[src/rtl/count_direction_decoder_pkg.sv]
// Shared encodings for the count direction decoder: FSM states and step classes.
// Also holds the saturating error-counter helper.
package count_direction_decoder_pkg;

  typedef enum logic [1:0] {
    ST_INIT     = 2'd0,
    ST_UNLOCKED = 2'd1,
    ST_LOCK_UP  = 2'd2,
    ST_LOCK_DN  = 2'd3
  } state_t;

  typedef enum logic [1:0] {
    STEP_UP   = 2'd0,
    STEP_DOWN = 2'd1,
    STEP_HOLD = 2'd2,
    STEP_JUMP = 2'd3
  } step_t;

  localparam logic [7:0] ERR_MAX = 8'hFF;

  function automatic logic [7:0] sat_inc8(input logic [7:0] value);
    return (value == ERR_MAX) ? ERR_MAX : value + 8'd1;
  endfunction

endpackage

[src/rtl/count_direction_decoder_if.sv]
// Sample bus into the decoder plus its registered status outputs.
// There is no backpressure: sample_en high on a clk edge means count_in is taken on that edge.
interface count_direction_decoder_if #(
  parameter int WIDTH = 8
);
  import count_direction_decoder_pkg::*;

  logic             sample_en;
  logic [WIDTH-1:0] count_in;
  logic             dir;
  logic             locked;
  logic             hold;
  logic             wrap;
  logic             jump;
  logic             dir_change;
  logic [7:0]       err_cnt;
  state_t           state;

  modport master (
    output sample_en, count_in,
    input  dir, locked, hold, wrap, jump, dir_change, err_cnt, state
  );

  modport slave (
    input  sample_en, count_in,
    output dir, locked, hold, wrap, jump, dir_change, err_cnt, state
  );

endinterface

[src/rtl/count_direction_decoder_step_classifier.sv]
// Classifies one sample against the previous one by modular difference.
// wrap marks a legal +1/-1 step that crosses the max/0 boundary.
module step_classifier
  import count_direction_decoder_pkg::*;
#(
  parameter int WIDTH = 8
) (
  input  logic [WIDTH-1:0] prev,
  input  logic [WIDTH-1:0] count_in,
  output step_t            step,
  output logic             wrap
);

  logic [WIDTH-1:0] delta;

  assign delta = count_in - prev;

  always_comb begin
    step = STEP_JUMP;
    wrap = 1'b0;
    if (delta == '0) begin
      step = STEP_HOLD;
    end else if (delta == WIDTH'(1)) begin
      step = STEP_UP;
      wrap = &prev;
    end else if (&delta) begin
      step = STEP_DOWN;
      wrap = (prev == '0);
    end
  end

endmodule

[src/rtl/count_direction_decoder.sv]
// Recovers count direction from a sampled counter value, locking after LOCK_N
// consecutive same-direction steps and counting illegal jumps.
module count_direction_decoder
  import count_direction_decoder_pkg::*;
#(
  parameter int WIDTH  = 8,
  parameter int LOCK_N = 3
) (
  input  logic                      clk,
  input  logic                      clr,
  count_direction_decoder_if.slave  bus
);

  localparam logic [3:0] LOCK_RUN = 4'(LOCK_N);

  state_t           state_q, state_d;
  logic [3:0]       run_q, run_d;
  logic             run_dir_q, run_dir_d;
  logic [WIDTH-1:0] prev_q, prev_d;
  logic             dir_q, dir_d;
  logic             locked_q, locked_d;
  logic             hold_q, hold_d;
  logic             wrap_q, wrap_d;
  logic             jump_q, jump_d;
  logic             dir_change_q, dir_change_d;
  logic [7:0]       err_cnt_q, err_cnt_d;

  step_t step;
  logic  step_wrap;
  logic  step_dir;

  step_classifier #(.WIDTH(WIDTH)) u_step_classifier (
    .prev     (prev_q),
    .count_in (bus.count_in),
    .step     (step),
    .wrap     (step_wrap)
  );

  assign step_dir = (step == STEP_UP);

  always_comb begin
    state_d      = state_q;
    run_d        = run_q;
    run_dir_d    = run_dir_q;
    prev_d       = prev_q;
    dir_d        = dir_q;
    locked_d     = locked_q;
    hold_d       = hold_q;
    err_cnt_d    = err_cnt_q;
    wrap_d       = 1'b0;
    jump_d       = 1'b0;
    dir_change_d = 1'b0;

    if (bus.sample_en) begin
      prev_d = bus.count_in;
      if (state_q == ST_INIT) begin
        state_d = ST_UNLOCKED;
      end else begin
        case (step)
          STEP_HOLD: hold_d = 1'b1;
          STEP_JUMP: begin
            hold_d    = 1'b0;
            jump_d    = 1'b1;
            locked_d  = 1'b0;
            state_d   = ST_UNLOCKED;
            run_d     = 4'd0;
            err_cnt_d = sat_inc8(err_cnt_q);
          end
          default: begin
            hold_d = 1'b0;
            dir_d  = step_dir;
            wrap_d = step_wrap;
            if (state_q == ST_UNLOCKED) begin
              // run == 0 means no direction established yet (after reset or a jump)
              if (run_q != 4'd0 && run_dir_q == step_dir) begin
                run_d = (run_q >= LOCK_RUN) ? LOCK_RUN : run_q + 4'd1;
              end else begin
                run_d     = 4'd1;
                run_dir_d = step_dir;
              end
              if (run_d >= LOCK_RUN) begin
                state_d  = step_dir ? ST_LOCK_UP : ST_LOCK_DN;
                locked_d = 1'b1;
              end
            end else if ((state_q == ST_LOCK_UP) != step_dir) begin
              dir_change_d = 1'b1;
              locked_d     = 1'b0;
              state_d      = ST_UNLOCKED;
              run_d        = 4'd1;
              run_dir_d    = step_dir;
            end
          end
        endcase
      end
    end
  end

  always_ff @(posedge clk) begin
    if (clr) begin
      state_q      <= ST_INIT;
      run_q        <= 4'd0;
      run_dir_q    <= 1'b0;
      prev_q       <= '0;
      dir_q        <= 1'b0;
      locked_q     <= 1'b0;
      hold_q       <= 1'b0;
      wrap_q       <= 1'b0;
      jump_q       <= 1'b0;
      dir_change_q <= 1'b0;
      err_cnt_q    <= 8'd0;
    end else begin
      state_q      <= state_d;
      run_q        <= run_d;
      run_dir_q    <= run_dir_d;
      prev_q       <= prev_d;
      dir_q        <= dir_d;
      locked_q     <= locked_d;
      hold_q       <= hold_d;
      wrap_q       <= wrap_d;
      jump_q       <= jump_d;
      dir_change_q <= dir_change_d;
      err_cnt_q    <= err_cnt_d;
    end
  end

  assign bus.dir        = dir_q;
  assign bus.locked     = locked_q;
  assign bus.hold       = hold_q;
  assign bus.wrap       = wrap_q;
  assign bus.jump       = jump_q;
  assign bus.dir_change = dir_change_q;
  assign bus.err_cnt    = err_cnt_q;
  assign bus.state      = state_q;

endmodule

[src/flat_wrapper.sv]
// flat-port wrapper written by rule: the top's interface ports become plain ports
module count_direction_decoder_flat import count_direction_decoder_pkg::*;
#(
  parameter int WIDTH  = 8,
  parameter int LOCK_N = 3
)
  (clk, clr, bus_sample_en, bus_count_in, bus_dir, bus_locked, bus_hold, bus_wrap, bus_jump, bus_dir_change, bus_err_cnt, bus_state);
  count_direction_decoder_if #(.WIDTH(WIDTH)) bus_i ();
  input  logic clk;
  input  logic clr;
  input wire logic [$bits(bus_i.sample_en)-1:0] bus_sample_en;
  input wire logic [$bits(bus_i.count_in)-1:0] bus_count_in;
  output wire logic [$bits(bus_i.dir)-1:0] bus_dir;
  output wire logic [$bits(bus_i.locked)-1:0] bus_locked;
  output wire logic [$bits(bus_i.hold)-1:0] bus_hold;
  output wire logic [$bits(bus_i.wrap)-1:0] bus_wrap;
  output wire logic [$bits(bus_i.jump)-1:0] bus_jump;
  output wire logic [$bits(bus_i.dir_change)-1:0] bus_dir_change;
  output wire logic [$bits(bus_i.err_cnt)-1:0] bus_err_cnt;
  output wire logic [$bits(bus_i.state)-1:0] bus_state;
  assign bus_i.sample_en = bus_sample_en;
  assign bus_i.count_in = bus_count_in;
  assign bus_dir = bus_i.dir;
  assign bus_locked = bus_i.locked;
  assign bus_hold = bus_i.hold;
  assign bus_wrap = bus_i.wrap;
  assign bus_jump = bus_i.jump;
  assign bus_dir_change = bus_i.dir_change;
  assign bus_err_cnt = bus_i.err_cnt;
  assign bus_state = bus_i.state;
  count_direction_decoder #(.WIDTH(WIDTH), .LOCK_N(LOCK_N)) u_core (.clk(clk), .clr(clr), .bus(bus_i));
endmodule
[config.mk]
export PLATFORM = ihp-sg13g2
export DESIGN_NAME = count_direction_decoder_flat
export DESIGN_NICKNAME = d
export VERILOG_FILES = /design/src/rtl/count_direction_decoder_pkg.sv /design/src/rtl/count_direction_decoder_if.sv /design/src/rtl/count_direction_decoder_step_classifier.sv /design/src/rtl/count_direction_decoder.sv /design/src/flat_wrapper.sv
export SDC_FILE = /design/constraint.sdc
export NUM_CORES = 1
export LEC_CHECK = 0
export BUFFER_PORTS_ARGS = -buffer_cell sg13g2_buf_2
export CAP_MARGIN = 30
export CORE_MARGIN = 17
export CORE_UTILIZATION = 50
export CTS_CLUSTER_SIZE = 7
export DETAILED_ROUTE_END_ITERATION = 8
export HOLD_SLACK_MARGIN = 0.1
export PLACE_DENSITY = 0.72
export SLEW_MARGIN = 20
export SYNTH_ARGS = -nofsm -noshare
export SYNTH_HDL_FRONTEND = slang
export SYNTH_SLANG_ARGS = --single-unit
[constraint.sdc]
create_clock -name clk -period 2.1 [get_ports clk]
set_input_delay 0.42 -clock clk [delete_from_list [all_inputs] [get_ports clk]]
set_output_delay 0.42 -clock clk [all_outputs]
set_load 0.01 [all_outputs]
## After elaboration in Yosys (flattened, before gate mapping)

Cells that the tools add are included.

- Add/sub/neg operators: 3
- $mul: 0
- Divide/modulo/power cells: 0
- Magnitude comparators: 2
- Eq/ne operators: 12
- Shift-type cells: 0
- Mux-type cells: 31
- Bitwise logic cells: 4
- Reduce and logical (&&, ||, !) cells: 22

Operators by type and width:

| operator | count |
|---|---|
| 4-bit two-way mux | 8 |
| 8-bit logical NOT | 2 |
| 8-bit AND reduction | 2 |
| 2-bit two-way mux | 7 |
| 1-bit two-way mux | 12 |
| 6-bit OR reduction | 2 |
| 5-bit AND reduction | 2 |
| 8-bit by 1-bit adder with 8-bit output (second input constant) | 1 |
| 8-bit by 1-bit equality test with 1-bit output (second input constant) | 1 |
| 8-bit equality test (second input constant) | 1 |
| 4-bit by 2-bit greater-or-equal comparator with 1-bit output (second input constant) | 2 |
| 8-bit two-way mux | 1 |
| 4-bit case mux with 2 select lines | 1 |
| 4-bit AND reduction | 2 |
| 4-bit nonzero test | 2 |
| 8-bit subtractor | 1 |
| 2-bit equality test (second input constant) | 3 |
| 3-bit AND reduction | 2 |
| 4-bit by 1-bit adder with 4-bit output (second input constant) | 1 |
| 2-bit logical NOT | 2 |
| 4-bit by 3-bit != test with 1-bit output (second input constant) | 1 |
| 1-bit NOT | 4 |
| 2-bit case mux with 2 select lines | 1 |
| 3-bit != test (second input constant) | 1 |
| other kinds (12) | 12 |

- Flip-flop bits (word level): 29
- Latch bits: 0
- Bits in writable memories: 0
- ROM bits: 0
- Output and inout port bits: 16
- Word-level logic and storage cells: 85
- Memories: 0

## Depth between registers and ports, before layout

- Depth in word-level cells: 18
- Gate-level depth with buffers: 12

## Modules after synthesis

Synthesis repeated with hierarchy kept, for this count alone.

- Cells, all modules: 257
- Area, all modules: 3623.2 um^2

By module, submodules not included:

| module | instances | cells an instance | area an instance (um^2) | seq. area each (um^2) |
|---|---|---|---|---|
| count_direction_decoder | 1 | 151 | 2507.5 | 1322.7 |
| step_classifier | 1 | 106 | 1115.7 | 0.0 |

## Worst setup path before layout

OpenSTA, ideal clock, no wires.

- Path kind: in2reg
- From: input port bus_count_in[0]
- To: register u_core.err_cnt_q[0], in the netlist u_core.bus.err_cnt[0]
- Library setup time: 0.122 ns
- Arrival time: 1.959 ns
- Required time: 1.978 ns
- Setup slack: 0.019 ns
- Cell stages on the path: 11
- Cells stage by stage: nand2b_2 a221oi_1 nor2_1 nor4_1 or4_1 nand4_1 buf_2 nand3_1 buf_2 mux2_1 nor2_1

- Word-level cells in the longest chain between the ends: 7
- Elaborated cells between the ends (all ways): 9
- Classes of those cells: add/sub (1); eq/ne (2); mux (3); reduce/logical (3)

Ends and longest elaborated chain:

| element | RTL line | RTL |
|---|---|---|
| start: declaration | flat_wrapper.sv:12 | `input wire logic [$bits(bus_i.count_in)-1:0] bus_count_in;` |
| 8-bit subtractor * | count_direction_decoder_step_classifier.sv:16 | `assign delta = count_in - prev;` |
| 8-bit AND reduction | count_direction_decoder_step_classifier.sv:26 | `end else if (&delta) begin` |
| 2-bit two-way mux | count_direction_decoder_step_classifier.sv:26 |  |
| 2-bit two-way mux | count_direction_decoder_step_classifier.sv:23 | `end else if (delta == WIDTH'(1)) begin` |
| 2-bit two-way mux * | count_direction_decoder_step_classifier.sv:21 | `if (delta == '0) begin` |
| 2-bit equality test * | count_direction_decoder.sv:59 | `case (step)` |
| 3-bit AND reduction (no line) * | -- |  |
| end signal: assignment | count_direction_decoder.sv:122 | `err_cnt_q <= err_cnt_d;` |
| end: declaration | count_direction_decoder.sv:26 | `logic [7:0] err_cnt_q, err_cnt_d;` |

Every way passes the cells marked *; elsewhere a longest branch is shown, timed or not.
A chain may end at the register's enable or synchronous reset.

## Final worst setup path

- From: input port bus_count_in[1]
- To: register u_core.run_q[0]

- Word-level cells in the longest chain between the ends: 15
- Elaborated cells between the ends (all ways): 23
- Classes of those cells: add/sub (1); eq/ne (5); mux (10); bitwise (1); reduce/logical (6)

Ends and longest elaborated chain:

| element | RTL line | RTL |
|---|---|---|
| 8-bit subtractor * | count_direction_decoder_step_classifier.sv:16 |  |
| 8-bit AND reduction | count_direction_decoder_step_classifier.sv:26 |  |
| 2-bit two-way mux | count_direction_decoder_step_classifier.sv:26 |  |
| 2-bit two-way mux | count_direction_decoder_step_classifier.sv:23 |  |
| 2-bit two-way mux * | count_direction_decoder_step_classifier.sv:21 |  |
| 2-bit logical NOT | count_direction_decoder.sv:39 | `assign step_dir = (step == STEP_UP);` |
| 1-bit equality test | count_direction_decoder.sv:75 | `if (run_q != 4'd0 && run_dir_q == step_dir) begin` |
| 1-bit logical AND | count_direction_decoder.sv:75 |  |
| 4-bit two-way mux | count_direction_decoder.sv:75 |  |
| 4-bit two-way mux | count_direction_decoder.sv:73 | `if (state_q == ST_UNLOCKED) begin` |
| 4-bit two-way mux | count_direction_decoder.sv:59 |  |
| 4-bit two-way mux | count_direction_decoder.sv:56 | `if (state_q == ST_INIT) begin` |
| 4-bit two-way mux | count_direction_decoder.sv:54 | `if (bus.sample_en) begin` |
| 4-bit two-way mux | count_direction_decoder.sv:73 |  |
| 4-bit case mux with 2 select lines | count_direction_decoder.sv:59 |  |
| end signal: assignment | count_direction_decoder.sv:113 | `run_q <= run_d;` |
| end: declaration | count_direction_decoder.sv:17 | `logic [3:0] run_q, run_d;` |

Every way passes the cells marked *; elsewhere a longest branch is shown, timed or not. The select of a mux whose other input is x is not followed.

==> impl_metrics.env <==
export IMPL_vias=2239
export IMPL_place_inst=360
export IMPL_cp_end_kind="flip-flop"
export IMPL_clk_latency_ps=200
export IMPL_die_area_um2=14500
export IMPL_r2r_start="u_core.prev_q[1]"
export IMPL_syn2layout_area_growth_pct=21.2
export IMPL_wl_metal3_mm=3.47
export IMPL_fmax_ghz=0.492
export IMPL_instances_no_fill=371
export IMPL_root_buffer="buf_4"
export IMPL_metal3_usage=0.124
export IMPL_num_io_pins=27
export IMPL_grt_max_degree=9
export IMPL_reg2reg_slack_ps=120
export IMPL_path_class="primary input to flip-flop"
export IMPL_grt_pass1_wl_mm=13.1
export IMPL_coreArea_um2=7150
export IMPL_wl_metal2_mm=3.97
export IMPL_irDropWorstVdd_mv=3.37
export IMPL_start_util=0.521
export IMPL_setup_viol=0
export IMPL_nWellTaps=0
export IMPL_synth_simple_gate_area_frac=0.382
export IMPL_seqCellArea_um2=1320
export IMPL_power_density_nw_per_um2=239
export IMPL_path_clk_slew_ps=50
export IMPL_drt_iter0_drc=92
export IMPL_grt_usage=0.0775
export IMPL_yosys_area_top_type="dfrbpq_1"
export IMPL_reg2reg_depth=14
export IMPL_cellLeakagePower_nw=180
export IMPL_port_buffers=26
export IMPL_grt_overflow=0
export IMPL_r2r_end="u_core.run_q[0]"
export IMPL_viasPerCell=6.04
export IMPL_clock_path_buffers=2
export IMPL_synth_xor_area_share=0.0234
export IMPL_finClkSkew_ps=7.19
export IMPL_multi_input_area_um2=2240
export IMPL_grt_pass1_vias=2222
export IMPL_maxSlewViolCount=0
export IMPL_cp_max_fo=3
export IMPL_required_ps=2160
export IMPL_hold_path_endpoint="u_core.bus.locked"
export IMPL_fp_row_count=22
export IMPL_synth_top_cell_area_share=0.355
export IMPL_ant_nets=0
export IMPL_syn_area_um2=3720
export IMPL_synth_area_per_cell_um2=13.3
export IMPL_place_area_um2=4380
export IMPL_yosys_warnings=1
export IMPL_seq_area_frac_synth=0.355
export IMPL_fin_crit_sh=0.968
export IMPL_startpoint_type="primary input"
export IMPL_place_hpwl_mm=6.11
export IMPL_whs_path_depth=2
export IMPL_yosys_cell_count_top_type="nand2_1"
export IMPL_fin_area_um2=4510
export IMPL_fanout_violations=0
export IMPL_fill_cells=403
export IMPL_cts_made_buffers=5
export IMPL_busiest_layer="Metal2"
export IMPL_clkSinkCount=27
export IMPL_use_metal2=0.194
export IMPL_slew_headroom=0.826
export IMPL_worst_slew_pin_slew_ps=438
export IMPL_final_layout_size_suffix_gt1_frac=0.116
export IMPL_min_path_type="flip-flop to flip-flop"
export IMPL_wire_per_inst_um=20.8
export IMPL_synth_area_top_cells="dfrbpq_1 (36%), nand2_1 (6.8%), a21oi_1 (6.3%)"
export IMPL_drc=0
export IMPL_synth_comb_area_leader="simple AND/OR/NAND/NOR gates"
export IMPL_synth_mux_area_frac=0.0146
export IMPL_dr_pass1_iters=4
export IMPL_finalNetCount=383
export IMPL_antenna_found_initial=0
export IMPL_power_mw=1.08
export IMPL_synthFlopType="dfrbpq_1"
export IMPL_synth_seq_cells=27
export IMPL_htreeDepth=2
export IMPL_dieWidth_um=120
export IMPL_ys_top_cells_by_count="nand2_1 (35), nor2_1 (28), dfrbpq_1 (27), a21oi_1 (26), o21ai_1 (22)"
export IMPL_min_period_ps=2030
export IMPL_wl_metal4_um=274
export IMPL_drv_cap=0
export IMPL_synth_compound_area_share=0.178
export IMPL_hold_start="u_core.bus.locked"
export IMPL_insertedDiodeCount=0
export IMPL_arrival_ps=2100
export IMPL_place_congestion=0.487
export IMPL_ys_types=30
export IMPL_status="completed"
export IMPL_tritoncts="done"
export IMPL_synthCells=280
export IMPL_grtUsagemetal4=0
export IMPL_die_h_um=120
export IMPL_finalWirelength_mm=7.73
export IMPL_final_hold_violation_count=0
## where the power goes
group / internal (mW) / total (mW) / switching [mW]
sequential: 0.706 / 0.716 / 0.00972
combinational: 0.0628 / 0.159 / 0.0957
clock: 0.0898 / 0.204 / 0.114
total: 0.858 / 1.08 / 0.220
## metal layers
| layer | share of wire | vias up |
|---|---|---|
| Metal5 | 0.0018 | - |
| Metal4 | 0.035 | 2 |
| Metal1 | - | 1180 |
| Metal3 | 0.45 | 50 |
| Metal2 | 0.51 | 1007 |
## critical path, cell delays in order
cell	delay, ps
buf_2	60
nand2b_1	120
a221oi_1	150
buf_2	120
nor2_1	60
buf_1	80
or4_1	220
nand4_1	100
buf_1	100
buf_1	70
nand4_1	150
buf_1	130
nand2_1	50
nand4_1	150
a21oi_1	110
## cells by family (layout without fill, tap and decap cells)
family,count (synthesis),count (layout)
XOR/XNOR,6,6
flip-flops,27,27
buffers and inverters,27,92
other,1,27
multiplexers,3,3
AO/OA/AOI/OAI,65,65
AND/OR/NAND/NOR,151,151
## flip-flops by register name (all words and copies together) (netlist names), 2 cells and up
name and flops:
u_core.prev_q 8, u_core.run_q 2, u_core.bus.err_cnt 8, u_core.bus.state 2
## worst max-delay path by stage
stage,startpoint,cells after the start,end,slack (ps)
floorplan,bus_count_in[0],11,u_core.bus.err_cnt[0],20
global placement,bus_count_in[1],11,u_core.bus.wrap,-50
detailed placement,bus_count_in[1],11,u_core.bus.wrap,-180
CTS,u_core.prev_q[1],10,u_core.bus.wrap,10
global route,bus_count_in[1],12,u_core.bus.err_cnt[4],-30
finish,bus_count_in[1],15,u_core.run_q[0],70
## cells in the final DEF (no fill, tap or decap)
cell type   n
a21oi_1    26
nand4_1    12
nand2_1    35
dfrbpq_1   26
nor2_1     28
nand2b_1   12
nand3_1     9
nor4_2      4
and4_1      3
buf_4       7
or3_1       1
or2_1       3
nand3b_1    2
tiehi      27
buf_2      29
buf_1      36
xor2_1      2
o21ai_1    22
and2_1      1
nand2b_2    1
nor3_1      8
a22oi_1     2
and3_1      5
inv_1      19
dfrbpq_2    1
or4_1       7
xnor2_1     4
mux2_1      3
buf_8       1
a221oi_1    8
a21o_1      7
nor4_1      8
nor2b_1    12
## layout make-up
cell class	count	share of cell area
Timing Repair Buffer	68	0.128
Multi-Input combinational cell	225	0.496
Tie cell	27	0.0435
Clock inverter	1	0.00121
Inverter	18	0.0217
Sequential cell	27	0.294
Clock buffer	5	0.0161
## what timing repair did
item	in CTS	in global routing
pin swaps	1	5
hold buffers	0	0
gates resized for setup	0	2
setup buffers	0	5
cloned	0	0
setup endpoints to repair	1	15
## stage by stage
stage               setup WS (ps)  hold WS, ps  setup TNS [ps]   util
finish                       67.2          307               0  0.631
global route                -25.7          320           -64.0  0.631
CTS                          11.9          310               0  0.624
detailed placement           -180          295           -1190  0.613
global placement            -48.0          290            -224  0.613
floorplan                    19.2          295               0      -
Power figures use the tool's default switching activity.
